==> src/rtl/freecell_move_sequencer.sv <==
// freecell_move_sequencer
//   Queues FreeCell moves from a host and feeds them one at a time to the
//   freecell player's source/dest inputs. It inserts NOP gap cycles between
//   moves and stops when the player wins, when the queue drains, or when the
//   move limit is reached.
//
// Optional feature: define FREECELL_SEQ_FILTER_EN to drop entries whose source
//   is a home cell (11xx) or whose source equals dest. Dropped entries are
//   counted on reject_count; that port exists only when the macro is defined.
//
// Ports
//   clock, reset        single clock; synchronous active-high reset
//   push_valid/push_move/push_ready   move FIFO write side {source, dest}
//   start, pause, win   run control and the player's win flag
//   source, dest        registered move to the player (NOP = 4'hC / 4'hC)
//   busy, done, won, timeout          run status
//   move_count          moves issued this run (saturating)
//   fifo_count          entries currently queued
//   reject_count        (filter build only) entries dropped by the filter

module freecell_move_sequencer #(
  parameter int unsigned DEPTH      = 64,
  parameter int unsigned GAP_CYCLES = 1,
  parameter int unsigned MAX_MOVES  = 200,
  parameter int unsigned COUNT_W    = 16
) (
  input  logic                         clock,
  input  logic                         reset,
  input  logic                         push_valid,
  input  logic [7:0]                   push_move,
  output logic                         push_ready,
  input  logic                         start,
  input  logic                         pause,
  input  logic                         win,
  output logic [3:0]                   source,
  output logic [3:0]                   dest,
  output logic                         busy,
  output logic                         done,
  output logic                         won,
  output logic                         timeout,
  output logic [COUNT_W-1:0]           move_count,
  output logic [$clog2(DEPTH+1)-1:0]   fifo_count
`ifdef FREECELL_SEQ_FILTER_EN
  ,
  output logic [7:0]                   reject_count
`endif
);

  localparam int unsigned PtrW = $clog2(DEPTH);
  localparam int unsigned FcW  = $clog2(DEPTH + 1);
  localparam logic [3:0]  Nop  = 4'b1100;
  // GAP holds for GAP_CYCLES cycles; the down-counter is loaded one short
  // because the exit test happens on the counter reaching zero.
  localparam logic [3:0]  GapLoad = (GAP_CYCLES == 0) ? 4'd0 : 4'(GAP_CYCLES - 1);
  localparam bit          HasGap  = (GAP_CYCLES != 0);
  localparam logic [COUNT_W-1:0] MaxCount = COUNT_W'(MAX_MOVES);

  typedef enum logic [2:0] {
    StIdle,
    StRun,
    StGap,
    StPause,
    StDone,
    StWon
  } state_e;

  state_e               state_q, state_d;
  logic [7:0]           mem_q [DEPTH];
  logic [PtrW-1:0]      rd_ptr_q, wr_ptr_q;
  logic [FcW-1:0]       fcount_q;
  logic [3:0]           src_q, src_d, dst_q, dst_d;
  logic [3:0]           gap_q, gap_d;
  logic [COUNT_W-1:0]   mcount_q, mcount_d;
  logic                 timeout_q, timeout_d;
  logic                 push_acc, pop, fifo_empty, reject, clr_rej, inc_rej;
  logic [7:0]           head;

  assign push_ready = (fcount_q < FcW'(DEPTH));
  assign push_acc   = push_valid && push_ready;
  assign fifo_empty = (fcount_q == '0);
  assign head       = mem_q[rd_ptr_q];

`ifdef FREECELL_SEQ_FILTER_EN
  assign reject = (head[7:6] == 2'b11) || (head[7:4] == head[3:0]);
`else
  assign reject = 1'b0;
`endif

  always_comb begin
    state_d   = state_q;
    src_d     = Nop;
    dst_d     = Nop;
    gap_d     = gap_q;
    mcount_d  = mcount_q;
    timeout_d = timeout_q;
    pop       = 1'b0;
    clr_rej   = 1'b0;
    inc_rej   = 1'b0;
    unique case (state_q)
      StIdle, StDone: begin
        if (start) begin
          state_d   = StRun;
          mcount_d  = '0;
          timeout_d = 1'b0;
          clr_rej   = 1'b1;
        end
      end
      StRun: begin
        if (win) begin
          state_d = StWon;
        end else if (pause) begin
          state_d = StPause;
        end else if (mcount_q == MaxCount) begin
          state_d   = StDone;
          timeout_d = 1'b1;
        end else if (fifo_empty) begin
          state_d = StDone;
        end else begin
          pop = 1'b1;
          if (reject) begin
            // Filtered entry: consumed silently, next entry may go next cycle.
            inc_rej = 1'b1;
          end else begin
            src_d = head[7:4];
            dst_d = head[3:0];
            if (mcount_q != {COUNT_W{1'b1}}) mcount_d = mcount_q + COUNT_W'(1);
            if (HasGap) begin
              state_d = StGap;
              gap_d   = GapLoad;
            end
          end
        end
      end
      StGap: begin
        if (win) begin
          state_d = StWon;
        end else if (gap_q == 4'd0) begin
          state_d = StRun;
        end else begin
          gap_d = gap_q - 4'd1;
        end
      end
      StPause: begin
        if (win) begin
          state_d = StWon;
        end else if (!pause) begin
          state_d = StRun;
        end
      end
      StWon: begin
        state_d = StWon;
      end
      default: begin
        state_d = StIdle;
      end
    endcase
  end

  always_ff @(posedge clock) begin
    if (reset) begin
      state_q   <= StIdle;
      rd_ptr_q  <= '0;
      wr_ptr_q  <= '0;
      fcount_q  <= '0;
      src_q     <= Nop;
      dst_q     <= Nop;
      gap_q     <= 4'd0;
      mcount_q  <= '0;
      timeout_q <= 1'b0;
    end else begin
      state_q   <= state_d;
      src_q     <= src_d;
      dst_q     <= dst_d;
      gap_q     <= gap_d;
      mcount_q  <= mcount_d;
      timeout_q <= timeout_d;
      if (push_acc) wr_ptr_q <= wr_ptr_q + PtrW'(1);
      if (pop)      rd_ptr_q <= rd_ptr_q + PtrW'(1);
      if (push_acc && !pop) begin
        fcount_q <= fcount_q + FcW'(1);
      end else if (pop && !push_acc) begin
        fcount_q <= fcount_q - FcW'(1);
      end
    end
  end

  // Storage needs no reset; occupancy is tracked by the pointers and count.
  always_ff @(posedge clock) begin
    if (push_acc) mem_q[wr_ptr_q] <= push_move;
  end

`ifdef FREECELL_SEQ_FILTER_EN
  logic [7:0] rej_q;
  always_ff @(posedge clock) begin
    if (reset || clr_rej) begin
      rej_q <= 8'd0;
    end else if (inc_rej && rej_q != 8'hFF) begin
      rej_q <= rej_q + 8'd1;
    end
  end
  assign reject_count = rej_q;
`endif

  assign source     = src_q;
  assign dest       = dst_q;
  assign busy       = (state_q == StRun) || (state_q == StGap) || (state_q == StPause);
  assign done       = (state_q == StDone) || (state_q == StWon);
  assign won        = (state_q == StWon);
  assign timeout    = timeout_q;
  assign move_count = mcount_q;
  assign fifo_count = fcount_q;

endmodule

==> config.mk <==
export PLATFORM = ihp-sg13g2
export DESIGN_NAME = freecell_move_sequencer
export DESIGN_NICKNAME = d
export VERILOG_FILES = /design/src/rtl/freecell_move_sequencer.sv
export SDC_FILE = /design/constraint.sdc
export NUM_CORES = 1
export LEC_CHECK = 0
export ABC_AREA = 1
export BUFFER_PORTS_ARGS = -buffer_cell sg13g2_buf_4
export CAP_MARGIN = 20
export CORE_UTILIZATION = 35
export CTS_CLUSTER_DIAMETER = 60
export CTS_CLUSTER_SIZE = 4
export DETAILED_ROUTE_END_ITERATION = 10
export GPL_TIMING_DRIVEN = 1
export HOLD_SLACK_MARGIN = 0.03
export PLACE_DENSITY = 0.61
export SETUP_SLACK_MARGIN = 0.4
export SLEW_MARGIN = 20
export SYNTH_ARGS = -nofsm -noshare
export SYNTH_HDL_FRONTEND = slang
export SYNTH_SLANG_ARGS = --single-unit
export TNS_END_PERCENT = 1
==> constraint.sdc <==
create_clock -name clock -period 1.9 [get_ports clock]
set_input_delay 0.285 -clock clock [delete_from_list [all_inputs] [get_ports clock]]
set_output_delay 0.285 -clock clock [all_outputs]
set_load 0.01 [all_outputs]
==> results of run 1 <==
## metal layers
metal,part of all wire (%),vias up
Metal1,-,12400
Metal2,51,10800
Metal3,46,481
Metal4,3.1,0
Metal5,0,-
## cell usage after synthesis, types with 2 or more instances
cell	number
nor2b_1	14
a21oi_1	124
inv_1	67
nor3_1	35
a21oi_2	2
buf_2	2
nand3_1	348
buf_1	313
xnor2_1	5
buf_8	2
a221oi_1	11
nand2b_1	244
nor2_2	14
nor2_1	57
o21ai_1	553
and2_1	3
nand2_1	695
dfrbpq_1	563
nand2_2	8
nand4_1	3
a22oi_1	45
## sequential cells by signal, indices dropped and copies added (netlist names), 4 cells and up
| signal | cells |
|---|---|
| dest | 4 |
| wr_ptr_q | 6 |
| gap_q | 4 |
| fifo_count | 7 |
| mem_q | 512 |
| rd_ptr_q | 6 |
| source | 4 |
| move_count | 16 |
## power groups by stage
| stage | logic [mW] | registers [mW] | clock network [mW] |
|---|---|---|---|
| 6_report | 1.68 | 16.7 | 20.8 |
| 3_3_place_gp | 1.49 | 16.8 | 0 |
| 2_1_floorplan | 0.975 | 16.7 | 0 |
| 3_5_place_dp | 1.50 | 16.8 | 0 |
| 5_1_grt | 1.87 | 16.7 | 21.5 |
| 4_1_cts | 1.56 | 16.7 | 20.9 |
## cells by family after synthesis
logic type | count (synthesis) | synth area share [%]
and+or+nand+nor | 1425 | 23.8
AOI/OAI and AO/OA | 736 | 14.0
other | 1 | 0.0148
DFF | 563 | 56.4
buffers and inverters | 386 | 5.64
muxes | 1 | 0.0371
xor gates and xnor gates | 6 | 0.178
## repair_timing
action	CTS	global route
hold buffers	1	0
setup buffers	56	5
resized for setup	31	174
endpoints found under the setup margin	332	423
pin swaps	13	55
hold endpoints to repair	2	0
## worst paths after layout
path                                    start       endpoint  slack, ps
worst max-delay path            move_count[2]  move_count[9]        100
worst min-delay path                    reset  fifo_count[6]        110
worst max register to register  move_count[2]  move_count[9]        100
worst min register to register       gap_q[3]       gap_q[3]        280
## final cells by class
cell class	instances	share of cell area, %
clock inverters	1	0.00822
repair buffers	592	9.13
clock buffers	206	13.9
inverters	68	0.600
tie cells	563	6.17
multi-input cells	2168	28.5
flip-flops and latches	563	41.6
## critical path, delay by kind of cell, from the launching register on
| kind | cells | cell delay, ps |
|---|---|---|
| buffers and inverters | 10 | 680 |
| flip-flops | 1 | 170 |
| AND/OR/NAND/NOR | 10 | 810 |
## placed cells by master, fill, tap and decap left out, types with 6 or more instances in the layout
cell,instances
nor3_1,22
nand2b_1,244
buf_16,205
nand2_1,656
buf_2,121
dfrbpq_2,6
dfrbpq_1,557
nand2_2,47
o21ai_1,553
a21oi_2,12
nor2b_1,10
buf_1,328
buf_4,98
inv_1,60
a21oi_1,114
inv_2,6
nand3_1,348
buf_8,45
nor2_1,48
a22oi_1,45
nor2_2,23
nor3_2,13
tiehi,563
a221oi_1,11
==> results.py, run 1 <==
metrics = {
    "worst_setup_path": {
        "cp_cell_sequence": "nand3_1, nor2_2, nand2_2, nor2_2, nand2_2, nor2_2, nand2_2, buf_1, buf_1, buf_1, buf_1, buf_1, buf_1, buf_1, buf_1, buf_1, buf_1, nand3_1, nor2b_2, nor3_2",
        "critPathRequiredTime_ps": 2170,
        "cpMostUsedCell": "buf_1",
        "start_kind": "flip-flop",
        "max_stage_delay_ps": 170,
        "reg2regPathDepth": 20,
        "path_class": "flip-flop to flip-flop",
        "crit_fanout": 2,
        "cp-end-kind": "flip-flop",
        "cp_slowest_cell": "dfrbpq_1",
        "cp_data_arrival_time_ps": 2070,
    },
    "cells_and_area": {
        "antennaDiodeCount": 0,
        "fin_cells": 4161,
        "drive_gt1_share_pct": 14.0,
        "multi_input_area_mm2": 0.0189,
        "postLayoutCellArea_mm2": 0.0663,
        "fin_util_pct": 47.9,
        "fin_nets": 4160,
        "fillers": 7994,
        "sequential_cell_area_mm2": 0.0276,
        "syn_to_final_growth_pct": 35.5,
    },
    "synthesis": {
        "synthTopCellsByArea": "dfrbpq_1 56%, nand2_1 10%, o21ai_1 10%",
        "yosys_warnings": 1,
        "synth_seq_cells": 563,
        "synthFlopType": "dfrbpq_1",
        "yosysSeqAreaShare_pct": 56.4,
        "netlist_area_mm2": 0.0489,
        "synth_cell_type_count": 31,
        "synth_top_cell_area_share_pct": 56.4,
        "synth_top_cell_by_area": "dfrbpq_1",
        "syn-instance-count": 3118,
        "synth.avg_cell_area_um2": 15.7,
    },
    "detailed_routing": {
        "routedLengthmetal2_mm": 56.8,
        "vias": 23700,
        "routed_wl_mm": 112,
        "wire_per_inst_um": 26.8,
        "route.metal4.wl_mm": 3.48,
        "firstDrtPassIters": 4,
        "drtAntennaViolNets": 0,
        "routed_via_density": 5.68,
        "drt_iter0_drc": 1224,
        "drcViolationCount": 0,
        "dr_wl_metal3_mm": 51.3,
    },
    "floorplan": {
        "tap_cells": 0,
        "std_cell_rows": 98,
        "ioPinCount": 50,
        "initial_utilization_pct": 35.3,
        "fp.dieArea_mm2": 0.167,
        "die_w_um": 409,
        "die_h_um": 409,
        "core-area_mm2": 0.138,
    },
    "worst_hold_path": {
        "min_path_cells": 3,
        "hold_class": "input pin to flip-flop",
    },
    "grt": {
        "metal3_usage_pct": 14.6,
        "grt_antenna_before_repair": 1,
        "use_metal4_pct": 0.105,
        "grtUsagemetal2_pct": 19.8,
        "gr-total-overflow": 0,
        "grt_max_degree": 17,
        "grt_pass1_wl_mm": 167,
        "grtUsageTotal_pct": 8.54,
        "top_usage_layer": "Metal2",
        "grt_pass1_vias": 23800,
    },
    "placement": {
        "place.port_buffers": 49,
        "globalplace.congestion": 0.480,
        "placed_area_mm2": 0.0556,
        "dp_hpwl_mm": 81.4,
        "dpl_worst_slack_ps": -28.8,
        "placed_cells": 3892,
    },
    "cts": {
        "cts_max_level": 5,
        "cts_buffers": 190,
        "clk_latency_ps": 400,
        "cts_buffer_depth": 4,
        "cts_tree": "done",
        "cts.sink_count": 563,
        "clkTransAtPathRegs_ps": 20,
        "cts_root_buffer": "buf_16",
    },
    "power": {
        "pwr-share-seq_pct": 42.6,
        "power_density_mw_per_mm2": 591,
        "clkPwrFrac_pct": 53.1,
        "leakage_nw": 4980,
        "power_mw": 39.2,
        "ir_drop_mv": 21.0,
        "p_comb_share_pct": 4.3,
        "p_sw_mw": 6.50,
        "p_int_mw": 32.7,
        "p_sw_share_pct": 16.6,
    },
    "sta": {
        "clock_skew_ps": 9.75,
        "tns_ps": 0,
        "finalCritPeriodShare_pct": 94.7,
        "rsz0062_at_grt": "true",
        "max_freq_mhz": 556,
        "slew_headroom_pct": 86.4,
        "finalSetupViolations": 0,
        "hold_viol_final": 0,
        "worst_pin_slew_ps": 340,
        "drv_fanout": 1,
        "fin_hold_ws_ps": 115,
        "min_period_ps": 1800,
        "finalMaxSlewViolations": 0,
        "finalWorstSetupSlack_ps": 102,
    },
    "job": {
        "cap_violations": 0,
    },
    "outcome": {
        "violations": "max-fanout violations",
        "run_status": "finished, violations left",
    },
}
Note: power is estimated with default switching activity, not from simulation.
==> run 2, diff against run 1 <==
--- a/config.mk
+++ b/config.mk
@@ -8,13 +8,13 @@
 export ABC_AREA = 1
 export BUFFER_PORTS_ARGS = -buffer_cell sg13g2_buf_4
 export CAP_MARGIN = 20
-export CORE_UTILIZATION = 35
+export CORE_UTILIZATION = 56
 export CTS_CLUSTER_DIAMETER = 60
 export CTS_CLUSTER_SIZE = 4
 export DETAILED_ROUTE_END_ITERATION = 10
 export GPL_TIMING_DRIVEN = 1
 export HOLD_SLACK_MARGIN = 0.03
-export PLACE_DENSITY = 0.61
+export PLACE_DENSITY = 0.87
 export SETUP_SLACK_MARGIN = 0.4
 export SLEW_MARGIN = 20
 export SYNTH_ARGS = -nofsm -noshare
==> results.py, run 2 (synthesis results as in run 1) <==
metrics = {
    "outcome": {
        "run_status": "finished, violations left",
        "violations": "max-fanout violations, negative setup slack",
    },
    "placement": {
        "dp_hpwl_mm": 75.8,
        "place.port_buffers": 49,
        "placed_cells": 3861,
        "globalplace.congestion": 0.518,
    },
    "detailed_routing": {
        "vias": 32000,
        "wire_per_inst_um": 42.3,
        "routed_wl_mm": 176,
        "firstDrtPassIters": 6,
        "routed_via_density": 7.70,
        "drcViolationCount": 0,
        "drtAntennaViolNets": 0,
        "drt_iter0_drc": 4890,
    },
    "power": {
        "leakage_nw": 1950,
        "power_density_mw_per_mm2": 613,
        "ir_drop_mv": 16.7,
    },
    "cts": {
        "cts.sink_count": 563,
        "cts_root_buffer": "buf_16",
        "clkTransAtPathRegs_ps": 20,
        "cts_max_level": 5,
        "cts_buffer_depth": 4,
        "cts_buffers": 191,
        "cts_hold_buf": 0,
        "cts_tree": "done",
        "clk_latency_ps": 420,
    },
    "worst_setup_path": {
        "cp-end-kind": "flip-flop",
        "r2r_slack_ps": -130,
        "cp_slowest_cell": "nand3_1",
        "max_stage_delay_ps": 300,
        "reg2reg_to": "source[1]",
        "critPathRequiredTime_ps": 2170,
        "cpMostUsedCell": "nand3_1",
        "reg2regPathDepth": 11,
        "cp_data_arrival_time_ps": 2300,
        "r2r-start": "rd_ptr_q[1]",
        "cp_cell_sequence": "nand2_2, inv_2, buf_4, buf_8, buf_1, nand2_1, nand3_1, nand3_1, nand3_1, nand3_1, a21oi_2",
        "start_kind": "flip-flop",
        "crit_fanout": 7,
        "path_class": "flip-flop to flip-flop",
    },
    "worst_hold_path": {
        "hp-start": "reset",
        "min_path_cells": 2,
        "hold_class": "input pin to flip-flop",
        "hold_end": "rd_ptr_q[0]",
    },
    "floorplan": {
        "die_h_um": 331,
        "die_w_um": 331,
        "initial_utilization_pct": 56.9,
        "core-area_mm2": 0.0859,
        "std_cell_rows": 77,
        "tap_cells": 0,
        "fp.dieArea_mm2": 0.109,
        "ioPinCount": 50,
    },
    "cells_and_area": {
        "antennaDiodeCount": 0,
        "fin_cells": 4153,
        "final_cell_mix": "648 x nand2_1, 563 x tiehi, 553 x o21ai_1, 546 x dfrbpq_1, 348 x nand3_1",
        "multi_input_area_mm2": 0.0189,
        "sequential_cell_area_mm2": 0.0276,
        "largest_register_ffs": 512,
        "fin_nets": 4149,
        "final_common_cell": "nand2_1",
        "drive_gt1_share_pct": 14.5,
        "syn_to_final_growth_pct": 35.3,
        "top_register": "mem_q",
        "fillers": 2655,
        "fin_util_pct": 77.0,
    },
    "sta": {
        "min_period_ps": 2030,
        "slew_headroom_pct": 83.6,
        "finalCritPeriodShare_pct": 107,
        "worst_pin_slew_ps": 410,
        "drv_fanout": 1,
        "clock_skew_ps": 21.1,
        "max_freq_mhz": 493,
        "finalWorstSetupSlack_ps": -127,
        "hold_viol_final": 0,
        "finalMaxSlewViolations": 0,
        "rsz0062_at_grt": "true",
        "finalSetupViolations": 4,
        "fin_hold_ws_ps": 88.6,
    },
    "grt": {
        "grt_pass1_wl_mm": 228,
        "grt_pass1_vias": 28400,
        "gr-total-overflow": 0,
        "grt_max_degree": 17,
        "grt_antenna_before_repair": 0,
        "grtUsageTotal_pct": 18.3,
    },
    "job": {
        "cap_violations": 0,
    },
}
==> run 2: worst max-delay path: cells and delay by family (launching register included) <==
family,cells,cell delay [ps]
and+or+nand+nor,6,970
buffers and inverters,4,530
DFF,1,240
AOI/OAI and AO/OA,1,140
==> run 2: metrics by stage <==
stage                     power, mW  cell area (um^2)  worst slack (ps)  TNS, ps
final                          40.6             66200              -127     -243
after global routing           40.9             66200              -155    -1290
after CTS                      39.5             65300               202        0
after detailed placement       18.3             55100              73.2        0
after global placement         18.2             55100               148        0
after floorplan                17.7             53000               155        0
==> run 2: layout make-up <==
cell class                      instances  area share, %
Clock buffer                          208           14.1
Clock inverter                          3         0.0302
Inverter                               68          0.636
Multi-Input combinational cell       2168           28.6
Sequential cell                       563           41.7
Tie cell                              563           6.18
Timing Repair Buffer                  580           8.76
==> run 2: timing repair <==
item / 4_1_cts / 5_1_grt
endpoints found under the setup margin: 523 / 504
setup buffers: 72 / 9
gates resized for setup: 84 / 210
pin swaps: 20 / 70
==> run 2: worst max path at each step <==
| stage | from | end | slack [ps] |
|---|---|---|---|
| after detailed placement | move_count[0] | move_count[1] | 70 |
| after global placement | move_count[0] | move_count[3] | 150 |
| final | rd_ptr_q[1] | source[1] | -130 |
| after CTS | move_count[0] | move_count[12] | 200 |
| after global routing | move_count[1] | move_count[10] | -160 |
| after floorplan | move_count[0] | move_count[13] | 150 |
==> run 2: metal layers <==
layer	vias up	GRT usage [%]	wire, um
Metal1	12300	-	-
Metal2	14600	44.5	68700
Metal3	4578	24.3	62500
Metal4	433	7.06	42200
Metal5	-	0.114	2290
==> run 2: power breakdown <==
group	internal (mW)	total, mW	switching, mW
Sequential	16.5	16.7	0.189
Clock	15.7	21.9	6.18
Combinational	0.614	1.99	1.37
Total	32.8	40.6	7.74
